## src/rtl/weight_load_ctrl.sv

```systemverilog
// Weight-load sequencer: walks the per-filter weight ROMs one at a time and captures each packed vector into a shared bank.
// Optional watchdog per handshake phase is enabled by defining WEIGHT_LOAD_TIMEOUT_EN.
module weight_load_ctrl #(
    parameter int NUM_FILTERS    = 3,
    parameter int INPUT_CHANNELS = 3,
    parameter int KERNEL_SIZE    = 3,
    parameter int WEIGHT_WIDTH   = 8,
    parameter int TIMEOUT_CYCLES = 256
) (
    input  logic                                                                         clk,
    input  logic                                                                         rst_n,
    input  logic                                                                         start,
    output logic [NUM_FILTERS-1:0]                                                       rom_read_enable,
    input  logic [NUM_FILTERS-1:0]                                                       rom_weight_valid,
    input  logic [NUM_FILTERS*INPUT_CHANNELS*KERNEL_SIZE*KERNEL_SIZE*WEIGHT_WIDTH-1:0]  rom_weight_data,
    output logic [NUM_FILTERS*INPUT_CHANNELS*KERNEL_SIZE*KERNEL_SIZE*WEIGHT_WIDTH-1:0]  weight_bank,
    output logic                                                                         weights_ready,
    output logic                                                                         busy,
    output logic                                                                         done,
    output logic                                                                         load_error
);

    localparam int WPF  = INPUT_CHANNELS * KERNEL_SIZE * KERNEL_SIZE;
    localparam int FW   = WPF * WEIGHT_WIDTH;
    localparam int IDXW = (NUM_FILTERS > 1) ? $clog2(NUM_FILTERS) : 1;

    typedef enum logic [1:0] {
        IDLE,
        REQ,
        RELEASE,
        DONE
    } state_e;

    state_e                     state_q, state_d;
    logic [IDXW-1:0]            idx_q, idx_d;
    logic [NUM_FILTERS-1:0]     en_q, en_d;
    logic [NUM_FILTERS*FW-1:0]  bank_q, bank_d;
    logic                       ready_q, ready_d;
    logic                       busy_q, busy_d;
    logic                       done_q, done_d;
    logic                       valid_cur;
    logic                       last_idx;
    logic                       timeout;
    logic                       abort;

    if (NUM_FILTERS < 1 || TIMEOUT_CYCLES < 2) begin : g_bad_config
        $error("weight_load_ctrl: NUM_FILTERS must be >= 1 and TIMEOUT_CYCLES >= 2");
    end

    always_comb begin
        valid_cur = rom_weight_valid[idx_q];
        last_idx  = (idx_q == IDXW'(NUM_FILTERS - 1));
    end

    always_ff @(posedge clk or negedge rst_n) begin
        if (!rst_n) begin
            state_q <= IDLE;
            idx_q   <= '0;
            en_q    <= '0;
            bank_q  <= '0;
            ready_q <= 1'b0;
            busy_q  <= 1'b0;
            done_q  <= 1'b0;
        end else begin
            state_q <= state_d;
            idx_q   <= idx_d;
            en_q    <= en_d;
            bank_q  <= bank_d;
            ready_q <= ready_d;
            busy_q  <= busy_d;
            done_q  <= done_d;
        end
    end

    // A ROM cannot re-arm while its valid is high, so RELEASE waits for the drop before moving on.
    always_comb begin
        state_d = state_q;
        idx_d   = idx_q;
        unique case (state_q)
            IDLE: begin
                if (start) begin
                    state_d = REQ;
                    idx_d   = '0;
                end
            end
            REQ: begin
                if (valid_cur) begin
                    state_d = RELEASE;
                end else if (timeout) begin
                    state_d = IDLE;
                    idx_d   = '0;
                end
            end
            RELEASE: begin
                if (!valid_cur) begin
                    if (last_idx) begin
                        state_d = DONE;
                    end else begin
                        state_d = REQ;
                        idx_d   = idx_q + 1'b1;
                    end
                end else if (timeout) begin
                    state_d = IDLE;
                    idx_d   = '0;
                end
            end
            DONE: begin
                state_d = IDLE;
                idx_d   = '0;
            end
            default: begin
                state_d = IDLE;
                idx_d   = '0;
            end
        endcase
    end

    always_comb begin
        abort = ((state_q == REQ) || (state_q == RELEASE)) && (state_d == IDLE);
    end

    // Outputs are computed one cycle ahead so every port comes straight from a flop.
    always_comb begin
        en_d    = en_q;
        bank_d  = bank_q;
        ready_d = ready_q;
        busy_d  = busy_q;
        done_d  = 1'b0;
        unique case (state_q)
            IDLE: begin
                if (start) begin
                    en_d    = '0;
                    en_d[0] = 1'b1;
                    ready_d = 1'b0;
                    busy_d  = 1'b1;
                end
            end
            REQ: begin
                if (valid_cur) begin
                    for (int f = 0; f < NUM_FILTERS; f++) begin
                        if (f == int'(idx_q)) begin
                            bank_d[f*FW +: FW] = rom_weight_data[f*FW +: FW];
                        end
                    end
                    en_d = '0;
                end else if (abort) begin
                    en_d   = '0;
                    busy_d = 1'b0;
                end
            end
            RELEASE: begin
                if (state_d == REQ) begin
                    for (int f = 0; f < NUM_FILTERS; f++) begin
                        en_d[f] = (f == int'(idx_q) + 1);
                    end
                end else if (state_d == DONE) begin
                    done_d  = 1'b1;
                    ready_d = 1'b1;
                    busy_d  = 1'b0;
                end else if (abort) begin
                    en_d   = '0;
                    busy_d = 1'b0;
                end
            end
            default: begin
            end
        endcase
    end

`ifdef WEIGHT_LOAD_TIMEOUT_EN
    localparam int CW = $clog2(TIMEOUT_CYCLES + 1);

    logic [CW-1:0] tcnt_q, tcnt_d;
    logic          err_q, err_d;

    always_comb begin
        timeout = ((state_q == REQ) || (state_q == RELEASE)) && (tcnt_q == CW'(TIMEOUT_CYCLES - 1));
    end

    // The watchdog restarts on every phase entry, so each handshake half gets its own budget.
    always_comb begin
        tcnt_d = tcnt_q + 1'b1;
        if ((state_d != state_q) || (state_q == IDLE) || (state_q == DONE)) begin
            tcnt_d = '0;
        end
        err_d = err_q;
        if ((state_q == IDLE) && start) begin
            err_d = 1'b0;
        end else if (abort) begin
            err_d = 1'b1;
        end
    end

    always_ff @(posedge clk or negedge rst_n) begin
        if (!rst_n) begin
            tcnt_q <= '0;
            err_q  <= 1'b0;
        end else begin
            tcnt_q <= tcnt_d;
            err_q  <= err_d;
        end
    end

    assign load_error = err_q;
`else
    always_comb begin
        timeout = 1'b0;
    end

    assign load_error = 1'b0;
`endif

    assign rom_read_enable = en_q;
    assign weight_bank     = bank_q;
    assign weights_ready   = ready_q;
    assign busy            = busy_q;
    assign done            = done_q;

endmodule

```

## config.mk

```make
export PLATFORM = asap7
export DESIGN_NAME = weight_load_ctrl
export DESIGN_NICKNAME = d
export VERILOG_FILES = /design/src/rtl/weight_load_ctrl.sv
export SDC_FILE = /design/constraint.sdc
export NUM_CORES = 1
export LEC_CHECK = 0
export BUFFER_PORTS_ARGS = -buffer_cell BUFx2_ASAP7_75t_R
export CORE_AREA = 1.2 1.2 43.6 43.8
export CORNER = TC
export CTS_CLUSTER_DIAMETER = 30
export DETAILED_ROUTE_END_ITERATION = 10
export DIE_AREA = 0 0 44.8 45
export SKIP_LAST_GASP = 1
export SLEW_MARGIN = 40
export SYNTH_ARGS = -nofsm -noshare
export SYNTH_HDL_FRONTEND = slang
export SYNTH_SLANG_ARGS = --single-unit
export TNS_END_PERCENT = 100
```

## constraint.sdc

```tcl
# times in ps, capacitances in fF
create_clock -name clk -period 355 [get_ports clk]
set_input_delay 71 -clock clk [delete_from_list [all_inputs] [get_ports clk]]
set_output_delay 71 -clock clk [all_outputs]
set_load 2 [all_outputs]
```

## asap7_excerpts/config.mk

```make
# Excerpt of asap7/config.mk
# A value set with ?= is a default, which the design's own settings replace.
export DONT_USE_CELLS          = *x1p*_ASAP7* *xp*_ASAP7*
export DONT_USE_CELLS          += SDF* ICG*
export MIN_ROUTING_LAYER       ?= M2
export MIN_CLK_ROUTING_LAYER   ?= M4
export MAX_ROUTING_LAYER       ?= M7
```

## asap7_excerpts/tech.lef

```lef
# Excerpt of asap7/lef/asap7_tech_1x_201209.lef
LAYER M2
  TYPE ROUTING ;
  DIRECTION HORIZONTAL ;
  WIDTH 0.018 ;
  PITCH 0.045 0.036 ;
END M2
LAYER M3
  TYPE ROUTING ;
  DIRECTION VERTICAL ;
  PITCH 0.036 ;
  WIDTH 0.018 ;
END M3
LAYER M4
  TYPE ROUTING ;
  DIRECTION HORIZONTAL ;
  PITCH 0.048 ;
  WIDTH 0.024 ;
END M4
LAYER M5
  TYPE ROUTING ;
  DIRECTION VERTICAL ;
  PITCH 0.048 ;
  WIDTH 0.024 ;
END M5
LAYER M6
  TYPE ROUTING ;
  DIRECTION HORIZONTAL ;
  PITCH 0.064 ;
  WIDTH 0.032 ;
END M6
LAYER M7
  TYPE ROUTING ;
  DIRECTION VERTICAL ;
  PITCH 0.064 ;
  WIDTH 0.032 ;
  TYPE ROUTING ;
  DIRECTION VERTICAL ;
END M7
# Excerpt of asap7/lef/asap7sc7p5t_28_R_1x_220121a.lef
SITE asap7sc7p5t
  CLASS CORE ;
  SIZE 0.054 BY 0.270 ;
END asap7sc7p5t
```

## asap7_excerpts/setRC.tcl

```tcl
# Excerpt of asap7/setRC.tcl
# kohm/um and fF/um, for estimates until the routed wires are extracted.
set_layer_rc -layer M2 -resistance 4.62311E-02 -capacitance 1.84542E-01
set_layer_rc -layer M3 -resistance 3.63251E-02 -capacitance 1.53955E-01
set_layer_rc -layer M4 -resistance 2.03083E-02 -capacitance 1.89434E-01
set_layer_rc -layer M5 -resistance 1.93005E-02 -capacitance 1.71593E-01
set_layer_rc -layer M6 -resistance 1.18619E-02 -capacitance 1.76146E-01
set_layer_rc -layer M7 -resistance 1.25311E-02 -capacitance 1.47030E-01
set_wire_rc -signal -resistance 3.23151E-02 -capacitance 1.73323E-01
set_wire_rc -clock -resistance 5.13971E-02 -capacitance 1.44549E-01
```

## asap7_excerpts/cells.lib

```liberty
/* An excerpt, not the whole library; the values are those that the flow read. Cells: for some kinds
   of gate, the type with the most instances after synthesis of run 1. It also covers part of the
   worst setup path after synthesis of run 1. Some of that path's arcs have their delay table, with
   only the index points near the path's slews and loads. Units and nominal conditions, the same in
   each file, are given once. Other cells, attributes and tables are omitted. */
/* asap7/lib/NLDM/asap7sc7p5t_AO_RVT_TT_nldm_211120.lib.gz */
library (asap7sc7p5t_AO_RVT_TT_nldm_211120) {
  delay_model : table_lookup;
  capacitive_load_unit (1,ff);
  leakage_power_unit : "1pW";
  time_unit : "1ps";
  voltage_unit : "1V";
  nom_temperature : 25;
  nom_voltage : 0.7;
  operating_conditions (PVT_0P7V_25C) {
    process : 1;
    temperature : 25;
    voltage : 0.7;
  }
  lu_table_template (delay_template_7x7_x1) {
    variable_1 : input_net_transition;
    variable_2 : total_output_net_capacitance;
  }
  cell (AO21x1_ASAP7_75t_R) {
    area : 0.08748;
    leakage_power () {
      value : 121.333;
    }
    pin (Y) {
      direction : output;
      function : "(A1 * A2) + (B)";
      max_capacitance : 46.08;
    }
    pin (A1) {
      direction : input;
      capacitance : 0.556025;
    }
    pin (A2) {
      direction : input;
      capacitance : 0.57002;
    }
    pin (B) {
      direction : input;
      capacitance : 0.570737;
    }
  }
  cell (AO21x2_ASAP7_75t_R) {
    area : 0.10206;
    pin (Y) {
      direction : output;
      function : "(A1 * A2) + (B)";
      max_capacitance : 92.16;
      timing () {
        related_pin : "A2";
        timing_sense : positive_unate;
        timing_type : combinational;
        cell_rise (delay_template_7x7_x1) {
          index_1 ("20, 40");
          index_2 ("1.44, 2.88");
          values ( \
            "24.8748, 28.5894", \
            "30.2295, 33.9394" \
          );
        }
      }
    }
    pin (A1) {
      direction : input;
      capacitance : 0.556339;
    }
    pin (A2) {
      direction : input;
      capacitance : 0.5718;
    }
    pin (B) {
      direction : input;
      capacitance : 0.572446;
    }
  }
}
/* asap7/lib/NLDM/asap7sc7p5t_INVBUF_RVT_TT_nldm_220122.lib.gz */
library (asap7sc7p5t_INVBUF_RVT_TT_nldm_211120) {
  lu_table_template (delay_template_7x7_x1) {
    variable_1 : input_net_transition;
    variable_2 : total_output_net_capacitance;
  }
  cell (BUFx3_ASAP7_75t_R) {
    area : 0.08748;
    pin (Y) {
      direction : output;
      function : "A";
      max_capacitance : 92.16;
      timing () {
        related_pin : "A";
        timing_sense : positive_unate;
        timing_type : combinational;
        cell_rise (delay_template_7x7_x1) {
          index_1 ("5, 10, 20, 40");
          index_2 ("2.88, 5.76, 11.52");
          values ( \
            "17.743, 21.9643, 29.8402", \
            "19.5031, 23.7218, 31.6066", \
            "22.7706, 26.961, 34.7612", \
            "28.069, 32.3295, 40.228" \
          );
        }
      }
    }
    pin (A) {
      direction : input;
      capacitance : 0.62959;
    }
  }
  cell (BUFx6f_ASAP7_75t_R) {
    area : 0.1458;
    pin (Y) {
      direction : output;
      function : "A";
      max_capacitance : 184.32;
      timing () {
        related_pin : "A";
        timing_sense : positive_unate;
        timing_type : combinational;
        cell_rise (delay_template_7x7_x1) {
          index_1 ("10, 20");
          index_2 ("5.76, 11.52");
          values ( \
            "18.8364, 23.095", \
            "22.1322, 26.3731" \
          );
        }
      }
    }
    pin (A) {
      direction : input;
      capacitance : 1.20287;
    }
  }
  cell (INVx1_ASAP7_75t_R) {
    area : 0.04374;
    leakage_power () {
      value : 51.1588;
    }
    pin (Y) {
      direction : output;
      function : "!A";
      max_capacitance : 46.08;
    }
    pin (A) {
      direction : input;
      capacitance : 0.619928;
    }
  }
  cell (INVx2_ASAP7_75t_R) {
    area : 0.05832;
    pin (Y) {
      direction : output;
      function : "!A";
      max_capacitance : 92.16;
      timing () {
        related_pin : "A";
        timing_sense : negative_unate;
        timing_type : combinational;
        cell_rise (delay_template_7x7_x1) {
          index_1 ("20, 40, 80");
          index_2 ("1.44, 2.88");
          values ( \
            "11.0707, 14.8192", \
            "14.8689, 20.0835", \
            "20.0249, 27.2426" \
          );
        }
      }
    }
    pin (A) {
      direction : input;
      capacitance : 1.19281;
    }
  }
}
/* asap7/lib/NLDM/asap7sc7p5t_SEQ_RVT_TT_nldm_220123.lib */
library (asap7sc7p5t_SEQ_RVT_TT_nldm_220123) {
  lu_table_template (delay_template_7x7) {
    variable_1 : input_net_transition;
    variable_2 : total_output_net_capacitance;
  }
  cell (DFFASRHQNx1_ASAP7_75t_R) {
    area : 0.37908;
    leakage_power () {
      value : 288.555;
    }
    pin (QN) {
      direction : output;
      function : "IQN";
      max_capacitance : 46.08;
      timing () {
        related_pin : "CLK";
        timing_sense : non_unate;
        timing_type : rising_edge;
        cell_fall (delay_template_7x7) {
          index_1 ("5, 10, 20");
          index_2 ("1.44, 2.88, 5.76");
          values ( \
            "58.133, 67.2161, 80.6453", \
            "59.8579, 68.9454, 82.3745", \
            "63.2169, 72.3062, 85.7377" \
          );
        }
      }
    }
    pin (CLK) {
      direction : input;
      capacitance : 0.462899;
    }
    pin (D) {
      direction : input;
      capacitance : 0.561679;
    }
    pin (RESETN) {
      direction : input;
      capacitance : 0.73979;
    }
    pin (SETN) {
      direction : input;
      capacitance : 1.07945;
    }
    ff (IQN,IQNN) {
      clear : "!SETN";
      clocked_on : "CLK";
      next_state : "!D";
      preset : "!RESETN";
    }
  }
}
/* asap7/lib/NLDM/asap7sc7p5t_SIMPLE_RVT_TT_nldm_211120.lib.gz */
library (asap7sc7p5t_SIMPLE_RVT_TT_nldm_211120) {
  lu_table_template (delay_template_7x7_x1) {
    variable_1 : input_net_transition;
    variable_2 : total_output_net_capacitance;
  }
  cell (AND2x2_ASAP7_75t_R) {
    area : 0.08748;
    leakage_power () {
      value : 149.786;
    }
    pin (Y) {
      direction : output;
      function : "(A * B)";
      max_capacitance : 92.16;
    }
    pin (A) {
      direction : input;
      capacitance : 0.483326;
    }
    pin (B) {
      direction : input;
      capacitance : 0.526322;
    }
  }
  cell (AND3x1_ASAP7_75t_R) {
    area : 0.08748;
    pin (Y) {
      direction : output;
      function : "(A * B * C)";
      max_capacitance : 46.08;
      timing () {
        related_pin : "C";
        timing_sense : positive_unate;
        timing_type : combinational;
        cell_rise (delay_template_7x7_x1) {
          index_1 ("20, 40");
          index_2 ("0.72, 1.44, 2.88");
          values ( \
            "26.0358, 29.7683, 36.2138", \
            "28.9377, 32.7618, 39.3041" \
          );
        }
      }
    }
    pin (A) {
      direction : input;
      capacitance : 0.589755;
    }
    pin (B) {
      direction : input;
      capacitance : 0.553015;
    }
    pin (C) {
      direction : input;
      capacitance : 0.55229;
    }
  }
  cell (NOR2x1_ASAP7_75t_R) {
    area : 0.08748;
    leakage_power () {
      value : 82.0628;
    }
    pin (Y) {
      direction : output;
      function : "(!A * !B)";
      max_capacitance : 46.08;
    }
    pin (A) {
      direction : input;
      capacitance : 1.00136;
    }
    pin (B) {
      direction : input;
      capacitance : 1.01718;
    }
  }
}
```

# Yosys cells after proc, flatten, opt, wreduce, memory -nomap -nowiden
# Cells that the tools add are included.
# W data, S select, Z words.
# word_totals
register_bits,658
in_bits,654
# op_classes
add_sub_neg,2
magnitude_cmp,1
n_eq_ne,17
mux,30
bitwise,1
n_reduce_logical,15
# op_table
op,count
$eq A2 B32 Y1 const A,1
$logic_not A32 Y1,1
$mux W3,5
$mux W2,7
$mux W1,12
$reduce_and A3 Y1,4
$reduce_and A4 Y1,3
$ne A2 B2 Y1 const B,5
$pmux W3 S3,1
$eq A2 B2 Y1 const B,4
$pmux W2 S4,1
$logic_not A2 Y1,3
$pmux W2 S3,1
$eq A2 B1 Y1 const B,2
$eq A2 B2 Y1 const A,2
$add A2 B1 Y3 const B,1
$eq A2 B3 Y1 const A,1
$lt A2 B3 Y1 const B,1
$ne A3 B3 Y1 const B,1
$pmux W1 S3,1
$reduce_bool A3 Y1,1
$add A2 B1 Y2 const B,1
$bmux W1 S2,1
$ne A2 B1 Y1 const B,1
5 further kinds,5

# Logic depth before layout (Yosys ltp)
# Gate-level depths: netlist of run 1.
# logic_depth
word_depth,10
depth_mapped,8
ltp_nobuf,5

# Worst setup path before layout of run 1
# OpenSTA, ideal clock, no wires.
# synth_timing
kind,reg-to-reg
start,register state_q[0]
end,"register bank_q[261], in the netlist weight_bank[261]"
setup_ps,18.8
arrival_time_ps,259.4
setup_slack_ps,76.9
path_stages_with_launch,8
period_less_slack_ps,278.1
cell_sequence,DFFASRHQNx1 > INVx2 > AND3x1 > AND3x1 > BUFx6f > BUFx3 > BUFx3 > AO21x2
# synth_between
elab_chain_len,2
# synth_rtl
item,line,text
"start, declared",34,"state_e state_q, state_d;"
"start signal, assigned",65,state_q <= state_d;
$eq A2 B1 Y1,129,unique case (state_q)
$reduce_and A3 Y1 (no source line),n/a,
"end signal, assigned",68,bank_q <= bank_d;
"end, declared",37,"logic [NUM_FILTERS*FW-1:0] bank_q, bank_d;"
# Every way passes these cells.
# A chain may end at the register's enable or synchronous reset.

# Worst setup path after layout of run 1
# layout_timing
start,register idx_q[0]
end,"register bank_q[232], in the netlist weight_bank[232]"
# layout_between
elab_chain_len,3
# layout_rtl
item,line,text
"start, declared",35,"logic [IDXW-1:0] idx_q, idx_d;"
"start signal, assigned",66,idx_q <= idx_d;
$bmux W1 S2,51,valid_cur = rom_weight_valid[idx_q];
$mux W1 (implied by the code),51,
$reduce_and A3 Y1 (no source line) (*),n/a,
# Every way passes the cells marked *; elsewhere a longest branch is shown, timed or not. The select of a mux whose other input is x is not followed.

# Cells and area after synthesis of run 1, for the excerpt's cell types
# synth_cells_by_type
cell_type,count,total_area_um2
DFFASRHQNx1,658,249.435
INVx1,658,28.781
AO21x1,555,48.551
NOR2x1,218,19.071
AND2x2,217,18.983
AND3x1,215,18.808
AO21x2,100,10.206
BUFx3,36,3.149
BUFx6f,1,0.146
INVx2,1,0.058
other types (14),161,16.359
all cells,2820,413.547

# Worst setup path after synthesis of run 1, arc by arc
# OpenSTA, ideal clock, no wires.
# synth_path_start
kind,reg-to-reg
launch_clock_arrival_ps,0.0
# synth_arcs
cell_type,pins,edge_in_out,input_slew_ps,load_fF,arc_delay_ps
DFFASRHQNx1,CLK -> QN,rise -> fall,0.0,5.20,76.3
INVx2,A -> Y,fall -> rise,52.9,2.04,19.0
AND3x1,C -> Y,rise -> rise,21.7,2.17,33.3
AND3x1,C -> Y,rise -> rise,25.6,1.20,29.4
BUFx6f,A -> Y,rise -> rise,17.1,9.37,23.8
BUFx3,A -> Y,rise -> rise,18.1,6.30,27.1
BUFx3,A -> Y,rise -> rise,22.6,5.72,27.6
AO21x2,A2 -> Y,rise -> rise,21.0,0.56,22.9
# synth_capture
arrival_time_ps,259.4
required_ps,336.2
setup_slack_ps,76.9

==> flow_summary.json, run 1 <==
{
  "synth_area_per_cell_um2": 0.147,
  "io_pins": 1309,
  "yosys_warnings": 1,
  "vias": 38700,
  "wl_per_cell_um": 2.77,
  "core_area_um2": 1790,
  "fmax_mhz": 2940,
  "fin_setup_tns_ps": 0,
  "power_mw": 3.59,
  "min_from": "rom_weight_data[373]",
  "clkTransAtPathRegs_ps": 17,
  "crit_type": "flop to flop",
  "grt.overflow.total": 0,
  "m4WireLength_mm": 3.20,
  "status": "complete, no violations",
  "synth_top_area_cell": "DFFASRHQNx1",
  "syn_inst": 2820,
  "p_seq_share_pct": 39.3,
  "cts-buffers-inserted": 40,
  "cts_setup_buffers": 0,
  "io_buffers": 1307,
  "cts_tree": "done",
  "drt_wl_total_mm": 17.2,
  "drtAntennaViolNets": 0,
  "dp_hpwl_mm": 13.6,
  "fin_nets": 6417,
  "end_kind": "flop",
  "finalHoldViolations": 0,
  "clock_latency_ps": 105,
  "grt_max_degree": 86,
  "synth_cell_types": 24,
  "slew_violations": 0,
  "htree_levels": 2,
  "wl_m2_mm": 5.48,
  "die_y_um": 45,
  "fin_ws_ps": 14.6,
  "ir_drop_uv": 3810,
  "viasPerCell": 6.25,
  "hold_path_depth": 3,
  "clockPowerShare_pct": 48.3,
  "power.internal_mw": 2.54,
  "place_congestion": 0.588,
  "hold_path.class": "primary input to flop",
  "synth-seq-cells": 658,
  "gr-usage-all-layers_pct": 9.81,
  "p_per_area_nw_per_um2": 5660,
  "grt_pass1_vias": 35200,
  "cp.required_ps": 446,
  "start_kind": "flop",
  "max_stage_delay_ps": 88,
  "rr_startpoint": "idx_q[0]",
  "die-area_um2": 2020,
  "power_switching_mw": 1.05,
  "drive_gt1_share_pct": 48.6,
  "die_w_um": 44.8,
  "maxCapViolations": 0,
  "rows": 157,
  "synthTopCellsByArea": "DFFASRHQNx1 (60%), AO21x1 (12%), INVx1 (7.0%)",
  "post_cts_resized": 0,
  "r2r_slack_ps": 15,
  "path_cells": "INVx1, AND3x1, BUFx10, BUFx6f, NOR2x1, AO21x1",
  "synth_area_um2": 414,
  "wl_m3_mm": 7.18,
  "synth_top_area_share_pct": 60.3,
  "rsz0062_at_grt": "no",
  "drt_iter0_markers": 849,
  "r2r_end": "weight_bank[232]",
  "finClkSkew_ps": 12.2,
  "grt_first_pass_wirelength_mm": 23.7,
  "combPwrFrac_pct": 12.4,
  "pre_cts_ws_ps": 37.4,
  "syn_to_final_growth_pct": 53.3,
  "synthFlopType": "DFFASRHQNx1",
  "cts_root_buffer": "BUFx8",
  "p_leak_nw": 557,
  "path_max_fanout": 32,
  "critPathArrivalTime_ps": 431,
  "initial_utilization_pct": 23.0,
  "ys_async_sr_fraction_pct": 100,
  "fin_crit_sh_pct": 95.9,
  "synth_seq_area_share_pct": 60.3,
  "antennaDiodeCount": 0,
  "period_minus_slack_ps": 340,
  "setup_violations": 0,
  "clock_path_buffers": 3,
  "drc": 0,
  "swShare_pct": 29.4,
  "final_cells": 6185,
  "worstMarginPinSlew_ps": 160,
  "cpMaxStageDelayCell": "DFFASRHQNx1",
  "cts.sink_count": 658,
  "whs_endpoint": "weight_bank[373]",
  "placed_cells": 5079,
  "ys_top_cells_by_count": "DFFASRHQNx1 (658), INVx1 (658), AO21x1 (555)",
  "dr.pass1.iters": 5,
  "rr_worst_depth": 6,
  "relSlewSlack_pct": 50.1
}
cells in the final DEF (no fill, tap or decap), types with 2 or more instances in the layout:
master	Yosys	final
INVx4	0	3
BUFx12	0	2
AND3x1	215	215
INVx3	0	2
OA21x2	8	8
AO21x1	555	555
INVx1	658	658
AND2x2	217	217
OAI21x1	5	5
DFFASRHQNx1	658	658
CKINVDCx6p67	0	2
OR3x1	2	2
CKINVDCx10	0	2
BUFx8	0	10
AO21x2	100	100
BUFx10	0	13
BUFx6f	1	23
BUFx16f	0	35
OR4x1	2	2
BUFx3	36	40
NAND2x1	6	6
NOR2x1	218	218
TIEHIx1	1	658
BUFx2	111	2348
cells by family (layout without fill, tap and decap cells):
group                     after synthesis  in the layout  synth area share (%)
AOI/OAI and AO/OA                     669            669                  14.6
xor gates and xnor gates                1              1                0.0388
buffers and inverters                 828           3143                  11.0
DFF                                   658            658                  60.3
other                                   2            659                0.0212
and+or+nand+nor                       662            662                  14.1
registers in the layout, summed over array words and instances (netlist names):
signal	count
idx_q	2
busy	1
weight_bank	648
done	1
weights_ready	1
state_q	2
rom_read_enable	3
per-layer routing:
metal  vias up  part of all wire, %  global-route usage [%]
M1       13800                    -                       -
M2       20600                   32                    20.3
M3        3515                   42                    17.6
M4         806                   19                    6.86
M5          12                  7.5                    4.08
M6           0                0.012                       0
M7           -                    0                       0
stage by stage:
stage / utilization (%) / cell area, µm² / hold slack (ps)
floorplan: - / 442 / 49.8
global placement: 30.1 / 541 / 56.8
detailed placement: 30.1 / 541 / 57.7
CTS: 35.3 / 634 / -2.91
global route: 35.3 / 634 / 1.33
finish: 35.3 / 634 / 10.6
final cells by class:
| cell class | instances | area [µm²] |
|---|---|---|
| Sequential cell | 658 | 249 |
| Timing Repair Buffer | 2413 | 180 |
| Tie cell | 659 | 28.8 |
| Fill cell | 8341 | 1160 |
| Clock inverter | 13 | 2.89 |
| Clock buffer | 58 | 14.5 |
| Tap cell | 393 | 11.5 |
| Multi-Input combinational cell | 1332 | 119 |
| Inverter | 659 | 28.8 |
how the worst max path moves through the flow:
stage                     from                to  depth (start not counted)
floorplan           state_q[0]  weight_bank[261]                          7
global placement      idx_q[0]  weight_bank[232]                          6
detailed placement    idx_q[0]  weight_bank[390]                          5
CTS                   idx_q[0]  weight_bank[390]                          6
global route          idx_q[0]  weight_bank[380]                          6
finish                idx_q[0]  weight_bank[232]                          6
power groups by stage:
stage | registers, mW | logic, mW | clock network [mW]
3_5_place_dp | 1.45 | 0.236 | 0
6_report | 1.41 | 0.446 | 1.73
2_1_floorplan | 1.45 | 0.0498 | 0
4_1_cts | 1.41 | 0.442 | 1.75
3_3_place_gp | 1.45 | 0.235 | 0
5_1_grt | 1.41 | 0.472 | 1.82
timing repair:
action                                  4_1_cts  5_1_grt
hold buffers                               1031        2
endpoints found under the hold margin       684        2
endpoints found under the setup margin        0        0
worst max-delay path: cells and delay by family (launching register included):
kind / cells / cell delay [ps]
AOI/OAI and AO/OA: 1 / 24
DFF: 1 / 88
buffers and inverters: 3 / 117
and+or+nand+nor: 2 / 65
Note: power is estimated with default switching activity, not from simulation.
==> run 2, diff against run 1 <==
--- a/config.mk
+++ b/config.mk
@@ -5,12 +5,16 @@
 export SDC_FILE = /design/constraint.sdc
 export NUM_CORES = 1
 export LEC_CHECK = 0
+export ABC_AREA = 1
 export BUFFER_PORTS_ARGS = -buffer_cell BUFx2_ASAP7_75t_R
-export CORE_AREA = 1.2 1.2 43.6 43.8
+export CELL_PAD_IN_SITES_DETAIL_PLACEMENT = 0
+export CELL_PAD_IN_SITES_GLOBAL_PLACEMENT = 1
+export CORE_AREA = 1.2 1.2 43.5 43.7
 export CORNER = TC
 export CTS_CLUSTER_DIAMETER = 30
 export DETAILED_ROUTE_END_ITERATION = 10
-export DIE_AREA = 0 0 44.8 45
+export DIE_AREA = 0 0 44.7 44.9
+export PLACE_DENSITY_LB_ADDON = 0.1
 export SKIP_LAST_GASP = 1
 export SLEW_MARGIN = 40
 export SYNTH_ARGS = -nofsm -noshare
==> run 2 against run 1 <==
Effect of this change: setup slack lost 22 ps; critical path type unchanged; core utilization increased by 5.1 points; wire length increased by 8.3%; sequential power grew to 2.9 times the previous value; global-route usage increased by 0.88 points; sequential share of layout area fell by 4.6 points; the run now ends with negative setup slack unresolved; largest cell class unchanged; cell area grew 13%; count of clock-buffer cells in the layout up 11; total power grew to 3.5 times the previous value; fmax fell by 6.1%; area after synthesis is 20% higher; synthesized cell count is 33% higher.
==> flow_summary.json, run 2 <==
{
  "whs_endpoint": "weight_bank[153]",
  "cpMaxStageDelayCell": "DFFASRHQNx1",
  "synthTopCellsByArea": "DFFASRHQNx1 (50%), OAI21x1 (10%), NAND2x1 (9.9%)",
  "die_w_um": 44.7,
  "cts-buffers-inserted": 43,
  "clock_path_buffers": 3,
  "rr_startpoint": "idx_q[0]",
  "maxCapViolations": 0,
  "clkTransAtPathRegs_ps": 16,
  "synthSimpleGateAreaFrac_pct": 20.5,
  "relSlewSlack_pct": 40.2,
  "grt_max_degree": 131,
  "ir_drop_uv": 6590,
  "final_common_cell": "BUFx2",
  "fin_nets": 7314,
  "initial_utilization_pct": 28.0,
  "syn_inst": 3764,
  "period_minus_slack_ps": 363,
  "die-area_um2": 2010,
  "p_leak_nw": 514,
  "synth_comb_area_leader": "simple AND/OR/NAND/NOR gates",
  "antennaDiodeCount": 0,
  "fmax_mhz": 2760,
  "wl_per_cell_um": 2.62,
  "grt_first_pass_wirelength_mm": 25.9,
  "violations": "negative setup slack",
  "clock_latency_ps": 102,
  "htree_levels": 2,
  "dp_hpwl_mm": 14.7,
  "max_stage_delay_ps": 83,
  "synth_cell_types": 25,
  "yosys.area_share.xor_xnor_pct": 0,
  "grt_pass1_vias": 38600,
  "start_kind": "flop",
  "die_y_um": 44.9,
  "synth_top_area_share_pct": 50.1,
  "yosys_warnings": 1,
  "path_max_fanout": 130,
  "viasPerCell": 6.16,
  "hold_path.class": "primary input to flop",
  "power_mw": 12.6,
  "r2r_slack_ps": -8,
  "cts_tree": "done",
  "slew_violations": 0,
  "ys_async_sr_fraction_pct": 100,
  "ys_top_cells_by_count": "INVx1 (1,098), DFFASRHQNx1 (658), NAND2x1 (565)",
  "cts_root_buffer": "BUFx8",
  "rsz0062_at_grt": "no",
  "syn_to_final_growth_pct": 44.3,
  "fill_cells": 10100,
  "post-synth-top-count-cell": "INVx1",
  "status": "complete, but fails checks",
  "worstMarginPinSlew_ps": 191,
  "io_pins": 1309,
  "synth-seq-cells": 658,
  "p_per_area_nw_per_um2": 17500,
  "cts.sink_count": 658,
  "gr-usage-all-layers_pct": 10.7,
  "fin_crit_sh_pct": 102,
  "synth_compound_area_share_pct": 14.8,
  "drtAntennaViolNets": 0,
  "cp.required_ps": 438,
  "min_from": "rom_weight_data[153]",
  "vias": 43600,
  "grt.overflow.total": 0,
  "critPathArrivalTime_ps": 446,
  "place_congestion": 0.592,
  "layout_common_cells": "BUFx2 (2,296), INVx1 (1,095), DFFASRHQNx1 (658), TIEHIx1 (658), NAND2x1 (564)",
  "synth_area_um2": 498,
  "rows": 156,
  "dr.pass1.iters": 5,
  "synth_top_area_cell": "DFFASRHQNx1",
  "drc": 0,
  "seq_area_um2": 249,
  "hold_path_depth": 5,
  "r2r_end": "weight_bank[276]",
  "synthFlopType": "DFFASRHQNx1",
  "drt_wl_total_mm": 18.6,
  "core_area_um2": 1780,
  "multiInputGateArea_um2": 176,
  "finClkSkew_ps": 10.1,
  "finalHoldViolations": 0,
  "path_cells": "BUFx3, AND3x1, OAI21x1, BUFx6f, BUFx24, OR3x1, NAND2x1",
  "end_kind": "flop",
  "drt_iter0_markers": 641,
  "synth_area_per_cell_um2": 0.132,
  "crit_type": "flop to flop",
  "setup_violations": 24,
  "fin_ws_ps": -7.60,
  "synth_fa_ha_area_share_pct": 0,
  "synth_seq_area_share_pct": 50.1,
  "drive_gt1_share_pct": 42.3,
  "pre_cts_ws_ps": -7.17,
  "io_buffers": 1307,
  "largest_reg_flops": 648,
  "rr_worst_depth": 7
}
run 2: critical path: cells and delay by family, from the launching register on:
kind | cells | cell delay (ps)
AND/OR/NAND/NOR | 3 | 102
buffers and inverters | 3 | 85
flip-flops | 1 | 83
AO/OA/AOI/OAI | 1 | 17
run 2: where the power goes:
group	leakage [nW]	total, mW	internal [mW]	switching [mW]
Sequential	115	4.02	3.58	0.441
Clock	27.8	1.89	1.04	0.852
Combinational	371	6.64	2.73	3.91
Total	514	12.6	7.35	5.20
run 2: layout make-up:
| cell class | instances | share of cell area, % |
|---|---|---|
| flip-flops and latches | 658 | 34.7 |
| repair buffers | 2433 | 25.9 |
| multi-input cells | 1765 | 24.5 |
| inverters | 1100 | 6.72 |
| tie cells | 659 | 4.01 |
| clock buffers | 69 | 2.45 |
| well taps | 391 | 1.59 |
| clock inverters | 8 | 0.120 |
run 2: cell families after synthesis:
kind of cell	after synthesis
compound gates	661
buf+inv	1339
flops	658
other cells	2
simple gates	1104
run 2: routing by layer:
layer | vias up | GRT usage [%] | wire [µm]
M7 | - | 0 | 3
M5 | 10 | 3.51 | 1130
M6 | 4 | 0 | 0
M3 | 2639 | 20.0 | 8160
M4 | 779 | 6.15 | 2590
M1 | 16200 | - | -
M2 | 24000 | 23.2 | 6700
run 2: worst max path at each step:
stage               slack, ps  cells after the start                to  startpoint
finish                     -8                      7  weight_bank[276]    idx_q[0]
global route                1                      7  weight_bank[278]    idx_q[0]
CTS                        20                      9  weight_bank[341]    idx_q[0]
detailed placement         -7                      8  weight_bank[205]    idx_q[0]
global placement           -4                      8   weight_bank[84]    idx_q[0]
floorplan                  54                      9  weight_bank[216]    idx_q[0]
run 2: metrics by stage:
step                std cells  cell area, µm²  util (%)  TNS (ps)  hold slack (ps)
global route             7083             719      40.4         0             1.36
global placement         6018             628      35.3     -10.2             58.1
floorplan                4421             527         -         0             49.8
detailed placement       6018             628      35.3      -206             57.4
CTS                      7080             718      40.4         0           0.0197
finish                   7083             719      40.4      -102             11.2
run 2: what timing repair did:
item | 4_1_cts | 5_1_grt
gates cloned | 0 | 1
pin swaps | 1 | 13
hold buffers | 983 | 1
hold endpoints to repair | 671 | 1
setup endpoints to repair | 71 | 69
setup buffers | 2 | 1
gates resized for setup | 0 | 2
==> run 3, diff against run 2 <==
--- a/config.mk
+++ b/config.mk
@@ -6,15 +6,16 @@
 export NUM_CORES = 1
 export LEC_CHECK = 0
 export ABC_AREA = 1
-export BUFFER_PORTS_ARGS = -buffer_cell BUFx2_ASAP7_75t_R
 export CELL_PAD_IN_SITES_DETAIL_PLACEMENT = 0
 export CELL_PAD_IN_SITES_GLOBAL_PLACEMENT = 1
-export CORE_AREA = 1.2 1.2 43.5 43.7
+export CORE_AREA = 1.2 1.2 42.9 43.1
 export CORNER = TC
 export CTS_CLUSTER_DIAMETER = 30
 export DETAILED_ROUTE_END_ITERATION = 10
-export DIE_AREA = 0 0 44.7 44.9
+export DIE_AREA = 0 0 44.1 44.3
+export DONT_BUFFER_PORTS = 1
 export PLACE_DENSITY_LB_ADDON = 0.1
+export SETUP_SLACK_MARGIN = 10.0
 export SKIP_LAST_GASP = 1
 export SLEW_MARGIN = 40
 export SYNTH_ARGS = -nofsm -noshare
==> run 3 against run 2 <==
Effect of this change: the run now ends clean; non-clock buffer count fell by 750; critical path depth unchanged; fmax increased by 5.5%; clock power decreased by 4%; count of clock-buffer cells in the layout stayed put; clock skew decreased by 2.3 ps; first-iteration DRC count up 10%; wire length fell by 4.6%; largest power group unchanged.
==> flow_summary.json, run 3 (synthesized netlist as in run 2, its figures left out) <==
{
  "status": "complete, no violations",
  "wl_per_cell_um": 2.80,
  "critPathArrivalTime_ps": 424,
  "fill_cells": 9288,
  "hold_path.class": "primary input to flop",
  "startpoint": "state_q[0]",
  "power.internal_mw": 6.70,
  "fin_ws_ps": 11.2,
  "pre_cts_ws_ps": 16.3,
  "largest_reg_flops": 648,
  "p_seq_share_pct": 34.4,
  "finClkSkew_ps": 7.83,
  "seq_area_um2": 249,
  "r2r_slack_ps": 11,
  "finalHoldViolations": 0,
  "fin_crit_sh_pct": 96.8,
  "cts_tree": "done",
  "setup_violations": 0,
  "path_cells": "INVx1, NAND2x1, OR4x2, BUFx6f, BUFx12f, NAND2x1, OA21x2",
  "initial_utilization_pct": 28.8,
  "fmax_mhz": 2910,
  "fin_setup_tns_ps": 0,
  "path_max_fanout": 39,
  "die_w_um": 44.1,
  "io_pins": 1309,
  "clockPowerShare_pct": 15.6,
  "cp.required_ps": 435,
  "cts-buffers-inserted": 43,
  "vias": 40500,
  "r2r_end": "weight_bank[512]",
  "die-area_um2": 1950,
  "max_stage_delay_ps": 61,
  "period_minus_slack_ps": 344,
  "swShare_pct": 42.7,
  "clock_path_buffers": 3,
  "drt_wl_total_mm": 17.7,
  "power_switching_mw": 5.00,
  "path_common_cell": "NAND2x1",
  "place_congestion": 0.581,
  "gr-usage-all-layers_pct": 10.2,
  "antennaDiodeCount": 0,
  "fin_nets": 6564,
  "htree_levels": 2,
  "dpl-instance-area_um2": 529,
  "worstMarginPinSlew_ps": 247,
  "p_leak_nw": 466,
  "path_delay_family": "buffers and inverters",
  "drc": 0,
  "rows": 154,
  "combPwrFrac_pct": 50.0,
  "drtAntennaViolNets": 0,
  "grt_first_pass_wirelength_mm": 23.7,
  "start_kind": "flop",
  "grt.overflow.total": 0,
  "grt_pass1_vias": 32900,
  "stdcell_area_um2": 667,
  "final_core_util_pct": 38.5,
  "drive_gt1_share_pct": 35.0,
  "critPathBufInv": 3,
  "end_kind": "flop",
  "drt_iter0_markers": 706,
  "clkTransAtPathRegs_ps": 16,
  "relSlewSlack_pct": 22.9,
  "cts_root_buffer": "BUFx8",
  "ir_drop_uv": 5010,
  "setup.worst_path.end": "weight_bank[512]",
  "core_area_um2": 1730,
  "io_buffers": 0,
  "final_common_cell": "BUFx2",
  "grt_max_degree": 150,
  "rsz0062_at_grt": "yes",
  "rr_worst_depth": 7,
  "cp.depth": 7,
  "cts.sink_count": 658,
  "die_y_um": 44.3,
  "syn_to_final_growth_pct": 34.0,
  "dp_hpwl_mm": 13.6,
  "rr_startpoint": "state_q[0]",
  "dr.pass1.iters": 5,
  "slew_violations": 0,
  "p_per_area_nw_per_um2": 17500,
  "clock_latency_ps": 101,
  "layout_common_cells": "BUFx2 (1,578), INVx1 (1,096), DFFASRHQNx1 (658), TIEHIx1 (658), NAND2x1 (565)",
  "crit_type": "flop to flop",
  "maxCapViolations": 0,
  "viasPerCell": 6.40,
  "multiInputGateArea_um2": 176,
  "cpMaxStageDelayCell": "DFFASRHQNx1"
}
## run 3: worst min path at each step
stage | from | end | cells after the start
2_1_floorplan | rst_n | busy | 0
3_3_place_gp | rst_n | weight_bank[158] | 0
3_5_place_dp | rst_n | weight_bank[158] | 0
4_1_cts | rom_weight_data[21] | weight_bank[21] | 3
5_1_grt | rom_weight_data[631] | weight_bank[631] | 3
6_report | rom_weight_data[422] | weight_bank[422] | 4
## run 3: metal layers
metal,share of wire (%),wire (µm),track usage (%)
M7,0,0,0
M6,0,0,0
M5,7.0,1240,4.76
M4,17,2950,8.34
M3,43,7610,17.7
M2,33,5910,20.2
## run 3: layout make-up
type	count	area share, %
flip-flops and latches	658	37.4
multi-input cells	1765	26.4
repair buffers	1683	20.3
inverters	1100	7.23
tie cells	659	4.32
clock buffers	69	2.51
well taps	386	1.69
clock inverters	7	0.120
## run 3: what timing repair did
action,CTS,global route
setup endpoints to repair,1,376
pin swaps,0,12
cloned,0,5
hold endpoints to repair,727,379
hold buffers,951,616
setup buffers,0,5
## run 3: worst register-to-register path, delay by kind of cell, from the launching register on
| family | cells | stage delay (ps) |
|---|---|---|
| AO/OA/AOI/OAI | 1 | 24 |
| flip-flops | 1 | 61 |
| buffers and inverters | 3 | 129 |
| AND/OR/NAND/NOR | 3 | 110 |
## run 3: power by group through the flow
stage               registers (mW)  logic (mW)  clock network [mW]
global placement              4.07        5.28                   0
floorplan                     4.02        4.63                   0
CTS                           4.03        5.74                1.86
detailed placement            4.08        5.30                   0
global route                  4.08        6.20                1.92
finish                        4.03        5.85                1.82
## run 3: per-stage QoR
| stage | instances | total power, mW | hold slack (ps) |
|---|---|---|---|
| floorplan | 4421 | 8.65 | 49.8 |
| global placement | 4668 | 9.36 | 52.0 |
| detailed placement | 4669 | 9.38 | 51.9 |
| CTS | 5696 | 11.6 | -30.9 |
| global route | 6327 | 12.2 | -0.559 |
| finish | 6327 | 11.7 | 5.86 |
